**config.mk**
```make
export PLATFORM = asap7
export DESIGN_NAME = vga_timing
export DESIGN_NICKNAME = d
export VERILOG_FILES = /design/src/rtl/vga_timing_pkg.sv /design/src/rtl/vga_axis_counter.sv /design/src/rtl/vga_timing.sv
export SDC_FILE = /design/constraint.sdc
export NUM_CORES = 1
export LEC_CHECK = 0
export ABC_AREA = 0
export BUFFER_PORTS_ARGS = -buffer_cell BUFx2_ASAP7_75t_R
export CAP_MARGIN = 10
export CORE_AREA = 1.2 1.2 7.4 7.6
export CORNER = TC
export CTS_BUF_LIST = BUFx16f_ASAP7_75t_R
export DETAILED_ROUTE_END_ITERATION = 10
export DIE_AREA = 0 0 8.6 8.8
export PLACE_DENSITY = 0.78
export SYNTH_ARGS = -nofsm -noshare
export SYNTH_HDL_FRONTEND = slang
export SYNTH_SLANG_ARGS = --single-unit
```
**constraint.sdc**
```tcl
# times in ps, capacitances in fF
create_clock -name clk -period 290 [get_ports clk]
set_input_delay 58 -clock clk [delete_from_list [all_inputs] [get_ports clk]]
set_output_delay 58 -clock clk [all_outputs]
set_load 2 [all_outputs]
```
**src/rtl/vga_timing_pkg.sv**
```systemverilog
// Shared VGA 640x480@60 timing defaults and derived totals.
package vga_timing_pkg;

  localparam int unsigned CntW = 10;

  localparam int unsigned HDisplayDef = 640;
  localparam int unsigned HFrontDef   = 16;
  localparam int unsigned HSyncDef    = 96;
  localparam int unsigned HBackDef    = 48;

  localparam int unsigned VDisplayDef = 480;
  localparam int unsigned VFrontDef   = 10;
  localparam int unsigned VSyncDef    = 2;
  localparam int unsigned VBackDef    = 33;

  localparam int unsigned HTotalDef = HDisplayDef + HFrontDef + HSyncDef + HBackDef;
  localparam int unsigned VTotalDef = VDisplayDef + VFrontDef + VSyncDef + VBackDef;

endpackage

```
**src/rtl/vga_axis_counter.sv**
```systemverilog
// One timing axis: counts 0..Total-1 while en is high, wrap flags the last position.
module vga_axis_counter
  import vga_timing_pkg::*;
#(
  parameter int unsigned Total = HTotalDef
) (
  input  logic            clk,
  input  logic            reset,
  input  logic            en,
  output logic [CntW-1:0] count,
  output logic            wrap
);

  localparam logic [CntW-1:0] Last = CntW'(Total - 1);

  logic [CntW-1:0] count_q;

  // Reset parks at the last position so the first enabled edge lands on 0.
  always_ff @(posedge clk) begin
    if (reset) begin
      count_q <= Last;
    end else if (en) begin
      count_q <= wrap ? '0 : count_q + 1'b1;
    end
  end

  assign wrap  = en && (count_q == Last);
  assign count = count_q;

endmodule

```
**src/rtl/vga_timing.sv**
```systemverilog
// VGA raster timing generator. Optional frame counter enabled by VGA_TIMING_FRAME_CNT_EN.
module vga_timing
  import vga_timing_pkg::*;
#(
  parameter int unsigned H_DISPLAY = HDisplayDef,
  parameter int unsigned H_FRONT   = HFrontDef,
  parameter int unsigned H_SYNC    = HSyncDef,
  parameter int unsigned H_BACK    = HBackDef,
  parameter int unsigned V_DISPLAY = VDisplayDef,
  parameter int unsigned V_FRONT   = VFrontDef,
  parameter int unsigned V_SYNC    = VSyncDef,
  parameter int unsigned V_BACK    = VBackDef,
  parameter bit          SYNC_NEG  = 1'b1
) (
  input  logic            clk,
  input  logic            reset,
  input  logic            ce,
  output logic [CntW-1:0] hpos,
  output logic [CntW-1:0] vpos,
  output logic            hsync,
  output logic            vsync,
  output logic            display_on,
  output logic            line_start,
  output logic            frame_start,
  output logic [7:0]      frame_count
);

  localparam int unsigned HTotal = H_DISPLAY + H_FRONT + H_SYNC + H_BACK;
  localparam int unsigned VTotal = V_DISPLAY + V_FRONT + V_SYNC + V_BACK;

  if (HTotal > 1024) begin : g_h_total_err
    $error("vga_timing: H_TOTAL exceeds 1024");
  end
  if (VTotal > 1024) begin : g_v_total_err
    $error("vga_timing: V_TOTAL exceeds 1024");
  end

  localparam logic [CntW-1:0] HDisp      = CntW'(H_DISPLAY);
  localparam logic [CntW-1:0] VDisp      = CntW'(V_DISPLAY);
  localparam logic [CntW-1:0] HSyncStart = CntW'(H_DISPLAY + H_FRONT);
  localparam logic [CntW-1:0] HSyncEnd   = CntW'(H_DISPLAY + H_FRONT + H_SYNC - 1);
  localparam logic [CntW-1:0] VSyncStart = CntW'(V_DISPLAY + V_FRONT);
  localparam logic [CntW-1:0] VSyncEnd   = CntW'(V_DISPLAY + V_FRONT + V_SYNC - 1);

  logic h_wrap;
  logic v_wrap;
  logic hsync_act;
  logic vsync_act;

  vga_axis_counter #(
    .Total(HTotal)
  ) u_h_cnt (
    .clk  (clk),
    .reset(reset),
    .en   (ce),
    .count(hpos),
    .wrap (h_wrap)
  );

  // h_wrap already includes ce, so the vertical axis steps once per line.
  vga_axis_counter #(
    .Total(VTotal)
  ) u_v_cnt (
    .clk  (clk),
    .reset(reset),
    .en   (h_wrap),
    .count(vpos),
    .wrap (v_wrap)
  );

  assign hsync_act   = (hpos >= HSyncStart) && (hpos <= HSyncEnd);
  assign vsync_act   = (vpos >= VSyncStart) && (vpos <= VSyncEnd);
  assign hsync       = hsync_act ^ SYNC_NEG;
  assign vsync       = vsync_act ^ SYNC_NEG;
  assign display_on  = (hpos < HDisp) && (vpos < VDisp);
  assign line_start  = (hpos == '0);
  assign frame_start = (hpos == '0) && (vpos == '0);

`ifdef VGA_TIMING_FRAME_CNT_EN
  logic [7:0] frame_q;

  // Starts at 8'hFF so the first frame after reset reads 0.
  always_ff @(posedge clk) begin
    if (reset) begin
      frame_q <= 8'hFF;
    end else if (h_wrap && v_wrap) begin
      frame_q <= frame_q + 8'd1;
    end
  end

  assign frame_count = frame_q;
`else
  assign frame_count = 8'd0;
`endif

endmodule

```
Yosys cells after proc, flatten, opt, wreduce, memory -nomap -nowiden
Cells that the tools add are included.

Output and inout port bits: 33. Input port bits: 3. Register bits after elaboration: 20.

Reductions and logical operators: 8. Bitwise gates (word level): 2. Add/sub/neg operators: 2. Mux-type cells: 2. $lt $le $gt $ge: 6. Equal/unequal tests: 2.

Operators with widths (count): $add 10x1->10 const B (2); $eq 10x10->1 const B (2); $logic_not 10->1 (2); $mux 10 (2); $ge 10x10->1 const B (1); $ge 10x9->1 const B (1); $le 10x10->1 const B (1); $le 10x9->1 const B (1); $lt 10x10->1 const B (1); $lt 10x9->1 const B (1); $logic_and 1x1->1 (6); $not 1->1 (2).

Depth between registers and ports, before layout
Gate-level depths: netlist (run 1).

Depth in word-level cells: 4. Depth in mapped cells: 6. Depth with buffers taken out: 4.

Modules after synthesis
Synthesis (run 1) repeated with hierarchy kept, for this count alone.

Cells, all modules: 144. Area, all modules: 17.219 um2.

By module, submodules not included: vga_axis_counter (u_v_cnt) (cells each 58, seq. area each 2.916 um2, times used 1, area an instance 7.596 um2); vga_axis_counter (u_h_cnt) (cells each 57, seq. area each 2.916 um2, times used 1, area an instance 7.042 um2); vga_timing (cells each 29, seq. area each 0.000 um2, times used 1, area an instance 2.581 um2).

Worst setup path before layout (run 1)
OpenSTA, ideal clock, no wires.

Path type: flip-flop to output port. Start: register u_h_cnt.count_q[5], in the netlist u_h_cnt.count[5]. End: output frame_start. Arrival time: 196.4 ps. Stages on the path, launching flop included: 5. Slack: 35.6 ps. Data required time: 232.0 ps. Path through: DFFHQNx1 BUFx2 AND4x1 AND4x1 AND4x1.

Word-level cells in the longest chain between the ends: 2.

RTL lines: start, declared (RTL line vga_axis_counter.sv:16) `logic [CntW-1:0] count_q;`; start signal, assigned (RTL line vga_axis_counter.sv:21) `count_q <= Last;`; start signal, assigned (RTL line vga_axis_counter.sv:23) `count_q <= wrap ? '0 : count_q + 1'b1;`; $logic_not 10->1; via line_start (RTL line vga_timing.sv:23) `output logic line_start,`; $logic_and 1x1->1 (RTL line vga_timing.sv:77) `assign frame_start = (hpos == '0) && (vpos == '0);`; end, declared (RTL line vga_timing.sv:24) `output logic frame_start,`.

The timed path passes the listed nets, and every way through them passes these cells.

Worst setup path in the final report (run 1)
Start: register u_h_cnt.count_q[6], in the netlist u_h_cnt.count[6]. End: output frame_start.

Word-level cells in the longest chain between the ends: 2.

RTL lines (RTL line): $logic_not 10->1 (vga_timing.sv:77); $logic_and 1x1->1 (vga_timing.sv:77).

Every way passes these cells.

==> results_dict.tcl, run 1 <==
set metrics [dict create \
    synth_top_cell_area_share_pct 29.94 \
    leakage_nw 23.21 \
    multi_input_area_um2 11.28 \
    p_switching_uw 94.41 \
    seqPwrFrac_pct 34.2 \
    path_clk_slew_ps 10 \
    outcome "finished clean" \
    hp-start "reset" \
    holdPathEnd "u_h_cnt.count[6]$_SDFFE_PP0P_" \
    holdPathStages 2 \
    slew_headroom_pct 79.34 \
    cts_sinks 20 \
    drt_pass1_iterations 3 \
    synth_seq_cells 20 \
    ioPinCount 36 \
    dieWidth_um 8.600 \
    yosys_warnings 1 \
    place.port_buffers 27 \
    cts_tree "done" \
    hold_viol_final 0 \
    path_common_cell "AND4x1" \
    die-area_um2 75.68 \
    core_um2 38.23 \
    design_power_total_uw 305.5 \
    cts_max_path_buffers 2 \
    syn_area_um2 19.48 \
    rsz0062_at_grt "true" \
    min_period_ps 285.9 \
    antennaDiodeCount 0 \
    power_density_nw_per_um2 12580 \
    synth.area.top_cells "DFFHQNx1 (30%), AO31x2 (13%), INVx1 (4.9%)" \
    fill_cells 212 \
    grt_overflow 0 \
    vdd_drop_max_mv 4.553 \
    globalplace.congestion 0.4949 \
    die_h_um 8.800 \
    swShare_pct 30.90 \
    crit_chain "AND4x1, AND4x1, AND4x1, BUFx3" \
    clock-root-buffer "BUFx16f" \
    cts_buffers 3 \
    dp_hpwl_um 330.6 \
    worstReg2RegStart "u_h_cnt.count[3]$_SDFFE_PP1P_" \
    initial_core_util_pct 50.95 \
    reg2reg_to "u_h_cnt.count[9]$_SDFFE_PP1P_" \
    hold_class "input port to flop" \
    num_rows 23 \
    nNetsFinal 197 \
    yosysTopAreaCell "DFFHQNx1" \
    syn_to_final_growth_pct 24.70 \
    dr.first_iter.drc_count 32 \
    viasPerCell 6.807 \
    drive_gt1_share_pct 43.23 \
    slowest_delay_ps 67 \
    clockPowerShare_pct 33.7 \
    drc 0 \
    post_drt_wl_per_cell_um 1.895 \
    antenna_left 0 \
    cap_violations 0 \
    rrSetupSlack_ps 23 \
    yosysMostFrequentCell "INVx1" \
    setup_viol 0 \
    grt_start_max_net_pins 13 \
    drv_slew 0 \
    start_kind "flop" \
    cp_slowest_cell "DFFHQNx2" \
    seq_area_um2 5.890 \
    finClkSkew_ps 1.443 \
    worst_ep_required_time_ps 232 \
    routed_wirelength_um 451 \
    crit_fanout 6 \
    fmax_mhz 3497 \
    grt_pass1_wl_um 739 \
    grt_usage_pct 7.444 \
    end_kind "output port" \
    worst_ep_arrival_time_ps 228 \
    ys_types 33 \
    ff2ff_path_depth 5 \
    yosysSeqAreaShare_pct 29.94 \
    finalSetupTns_ps 0 \
    synth.top_cells.by_count "INVx1 (22), DFFHQNx1 (20), AO31x2 (11), BUFx2 (11), AO21x1 (9)" \
    combPwrFrac_pct 32.1 \
    vias 1620 \
    ys.flop_type "DFFHQNx1" \
    period_share_pct 98.60 \
    htree_levels 1 \
    worstMarginPinSlew_ps 66.12 \
    grt_pass1_vias 1533 \
    insertion_delay_ps 36 \
    synthArstFlopShare_pct 0 \
    p_int_uw 211.0 \
    syn_avg_cell_area_um2 0.1265 \
    synthCells 154 \
    finalInstanceArea_um2 24.29 \
    path_class "flop to output port" \
    place_area_um2 22.47 \
]
-- what timing repair did --
action / CTS / global route
endpoints found under the setup margin: 2 / 1
gates resized for setup: 4 / 1
setup buffers: 8 / 1
hold buffers: 0 / 0
pin swaps: 0 / 2
-- critical path: cells and delay by family, from the launching register on --
family / cells / cell delay (ps)
buf+inv: 1 / 19
flops: 1 / 67
simple gates: 3 / 104
-- area by class of cell --
| cell class | count | share of cell area [%] |
|---|---|---|
| well taps | 46 | 5.522 |
| clock buffers | 3 | 3.962 |
| repair buffers | 43 | 13.93 |
| multi-input cells | 94 | 46.46 |
| flip-flops and latches | 20 | 24.25 |
| tie cells | 8 | 1.441 |
| inverters | 24 | 4.442 |
-- cells in the final DEF, fill, tap and decap left out, drive strengths merged --
master,netlist,routed
AO211,1,1
OAI21,2,2
XOR2,1,1
AO31,11,11
XNOR2,1,1
AOI211,1,1
AND4,8,8
OR3,7,7
AND3,8,8
BUF,15,46
NOR2,6,6
OR5,7,7
OR2,3,3
AOI21,1,1
OA211,2,2
OR4,9,9
AND2,2,2
INV,24,24
NAND2,6,6
AND5,6,6
OA21,3,3
DFFHQN,20,20
AO21,9,9
TIELO,1,8
-- routing by layer --
| layer | vias to the layer above | GRT usage, % | wire, um |
|---|---|---|---|
| M1 | 623 | - | - |
| M2 | 863 | 14.89 | 161 |
| M3 | 110 | 16.34 | 232 |
| M4 | 24 | 2.345 | 38 |
| M5 | 0 | 2.277 | 18 |
| M6 | 0 | 0 | 0 |
| M7 | - | 0 | 0 |
-- worst max-delay path by stage --
stage                                   from          end  depth (start not counted)
6_report       u_h_cnt.count[6]$_SDFFE_PP0P_  frame_start                          4
5_1_grt        u_h_cnt.count[6]$_SDFFE_PP0P_  frame_start                          4
4_1_cts        u_h_cnt.count[6]$_SDFFE_PP0P_  frame_start                          4
3_5_place_dp   u_h_cnt.count[5]$_SDFFE_PP0P_  frame_start                          4
3_3_place_gp   u_h_cnt.count[5]$_SDFFE_PP0P_  frame_start                          4
2_1_floorplan  u_h_cnt.count[5]$_SDFFE_PP0P_  frame_start                          4
-- flip-flops by register name, indices dropped and copies added, names as in the netlist --
signal	flops
u_v_cnt.count	10
u_h_cnt.count	10
-- power groups by stage --
stage	clock (mW)	combinational, mW	sequential [mW]
after floorplan	0	0.0759	0.107
after global placement	0	0.0904	0.108
after detailed placement	0	0.0911	0.108
after CTS	0.103	0.0972	0.104
after global routing	0.106	0.102	0.105
final	0.103	0.0980	0.105
-- metrics by stage --
step | instances | hold slack [ps] | setup WS [ps] | util [%]
2_1_floorplan | 161 | 57.27 | 35.57 | -
3_3_place_gp | 226 | 61.25 | 23.89 | 58.77
3_5_place_dp | 226 | 62.54 | 19.01 | 58.77
4_1_cts | 237 | 57.58 | 3.795 | 63.27
5_1_grt | 238 | 58.97 | -2.169 | 63.54
6_report | 238 | 58.56 | 4.062 | 63.54
-- kinds of logic (layout without fill, tap and decap cells) --
logic type                after synthesis  count (layout)  share of synthesized area [%]
buffers and inverters                  39              70                          11.90
DFF                                    20              20                          29.94
and+or+nand+nor                        62              62                          32.41
AOI/OAI and AO/OA                      30              30                          23.88
xor gates and xnor gates                2               2                          1.647
other                                   1               8                         0.2246
Note: power is estimated with default switching activity, not from simulation.
==> inputs of run 2 (changes only) <==
--- a/config.mk
+++ b/config.mk
@@ -13,2 +13,3 @@
 export CTS_BUF_LIST = BUFx16f_ASAP7_75t_R
+export CTS_CLUSTER_SIZE = 10
 export DETAILED_ROUTE_END_ITERATION = 10
--- a/constraint.sdc
+++ b/constraint.sdc
@@ -4,2 +4,2 @@
 set_output_delay 58 -clock clk [all_outputs]
-set_load 2 [all_outputs]
+set_load 0.5 [all_outputs]
==> run 2 against run 1 <==
Register-to-register slack better by 7 ps; sequential cell count stayed put; clock-buffer cell count stayed put; highest routed layer unchanged.
==> results_dict.tcl, run 2 (synthesis gave the netlist of run 1 again) <==
set metrics [dict create \
    initial_core_util_pct 50.95 \
    nNetsFinal 202 \
    die_h_um 8.800 \
    fill_cells 184 \
    drc 0 \
    core_um2 38.23 \
    dieWidth_um 8.600 \
    place.port_buffers 27 \
    cts_tree "done" \
    cts_sinks 20 \
    holdWs_ps 58.67 \
    end_kind "output port" \
    worst_ep_arrival_time_ps 225 \
    setup_viol 0 \
    insertion_delay_ps 36 \
    min_period_ps 283.1 \
    worstMarginPinSlew_ps 65.17 \
    cp_top_family "simple AND/OR/NAND/NOR gates" \
    finClkSkew_ps 1.479 \
    antenna_left 0 \
    rsz0062_at_grt "false" \
    drt_pass1_iterations 2 \
    power_density_nw_per_um2 12460 \
    drv_slew 0 \
    post_drt_wl_per_cell_um 1.803 \
    hold_viol_final 0 \
    num_rows 23 \
    vdd_drop_max_mv 5.193 \
    dp_hpwl_um 320.8 \
    finalSetupTns_ps 0 \
    die-area_um2 75.68 \
    cts_buffers 3 \
    path_class "flop to output port" \
    routed_wirelength_um 440 \
    fmax_mhz 3533 \
    clock-root-buffer "BUFx16f" \
    antennaDiodeCount 0 \
    period_share_pct 97.61 \
    grt_usage_pct 7.105 \
    cap_violations 0 \
    layout_commonest_cell "BUFx2" \
    finalInstanceArea_um2 24.82 \
    worst_ep_required_time_ps 232 \
    grt_pass1_wl_um 705 \
    vias 1624 \
    leakage_nw 24.15 \
    ioPinCount 36 \
    dp_worst_setup_slack_ps 24.90 \
    crit_chain "AND4x2, AND4x1, AND4x1, BUFx2" \
    cp_slowest_cell "DFFHQNx1" \
    grt_start_max_net_pins 13 \
    globalplace.congestion 0.4981 \
    outcome "finished clean" \
    hold_class "input port to flop" \
    crit_fanout 5 \
    place_area_um2 22.29 \
    path_clk_slew_ps 11 \
    crit_buf_inv 1 \
    layout_common_cells "BUFx2 (27), INVx1 (22), BUFx3 (21), DFFHQNx1 (14), AO31x2 (11)" \
    cts_max_path_buffers 2 \
    syn_to_final_growth_pct 27.39 \
    slew_headroom_pct 79.63 \
    dr.first_iter.drc_count 16 \
    cts_hold_buf 0 \
    slowest_delay_ps 64 \
    start_kind "flop" \
    htree_levels 1 \
    drive_gt1_share_pct 45.96 \
    grt_overflow 0 \
    fin_cells 244 \
    grt_pass1_vias 1514 \
    placedCellCount 224 \
    finalWorstSetupSlack_ps 6.921 \
    path_common_cell "AND4x1" \
    viasPerCell 6.656 \
]
-- run 2: changes by cell type in the layout (fill, tap and decap cells not counted) --
cell,change
BUFx3,+4
DFFHQNx1,-2
INVx3,+1
DFFHQNx2,+2
BUFx2,+1
-- run 2: layout make-up --
type,count,area (um2),area share (%)
clock buffers,3,0.9623,3.878
clock inverters,1,0.07290,0.2938
inverters,24,1.079,4.348
multi-input cells,94,11.28,45.48
flip-flops and latches,20,5.919,23.85
well taps,46,1.341,5.405
tie cells,8,0.3499,1.410
repair buffers,48,3.805,15.33
-- run 2: path summary, 6_finish.rpt --
path | start | to | slack [ps] | cells past startpoint
setup reg to reg | u_h_cnt.count[8]$_SDFFE_PP1P_ | u_v_cnt.count[8]$_SDFFE_PP0P_ | 30 | 5
setup / recovery | u_h_cnt.count[3]$_SDFFE_PP1P_ | frame_start | 7 | 4
hold reg to reg | u_v_cnt.count[4]$_SDFFE_PP0P_ | u_v_cnt.count[4]$_SDFFE_PP0P_ | 63 | 1
hold / removal | reset | u_h_cnt.count[8]$_SDFFE_PP1P_ | 59 | 2
-- run 2: report_power, final --
| group | internal (mW) | total, mW | switching, mW |
|---|---|---|---|
| Combinational | 0.0470 | 0.0952 | 0.0482 |
| Sequential | 0.0958 | 0.106 | 0.0104 |
| Clock | 0.0731 | 0.108 | 0.0347 |
| Total | 0.216 | 0.309 | 0.0934 |
-- run 2: metal layers --
layer  vias to the layer above  GRT usage, %  wire length (um)
M1                         634             -                 -
M2                         853         15.04               156
M3                         114         14.62               218
M4                          23         2.079                42
M5                           0         2.675                23
M6                           0             0                 0
M7                           -             0                 0
-- run 2: timing repair --
action | 4_1_cts | 5_1_grt
setup buffers | 5 | 11
resized for setup | 6 | 0
setup endpoints to repair | 2 | 1
-- run 2: stage by stage --
| step | total power [mW] | util, % |
|---|---|---|
| 5_1_grt | 0.3168 | 64.91 |
| 6_report | 0.3092 | 64.91 |
| 3_3_place_gp | 0.1908 | 58.31 |
| 4_1_cts | 0.3006 | 62.40 |
| 2_1_floorplan | 0.1773 | - |
| 3_5_place_dp | 0.1918 | 58.31 |
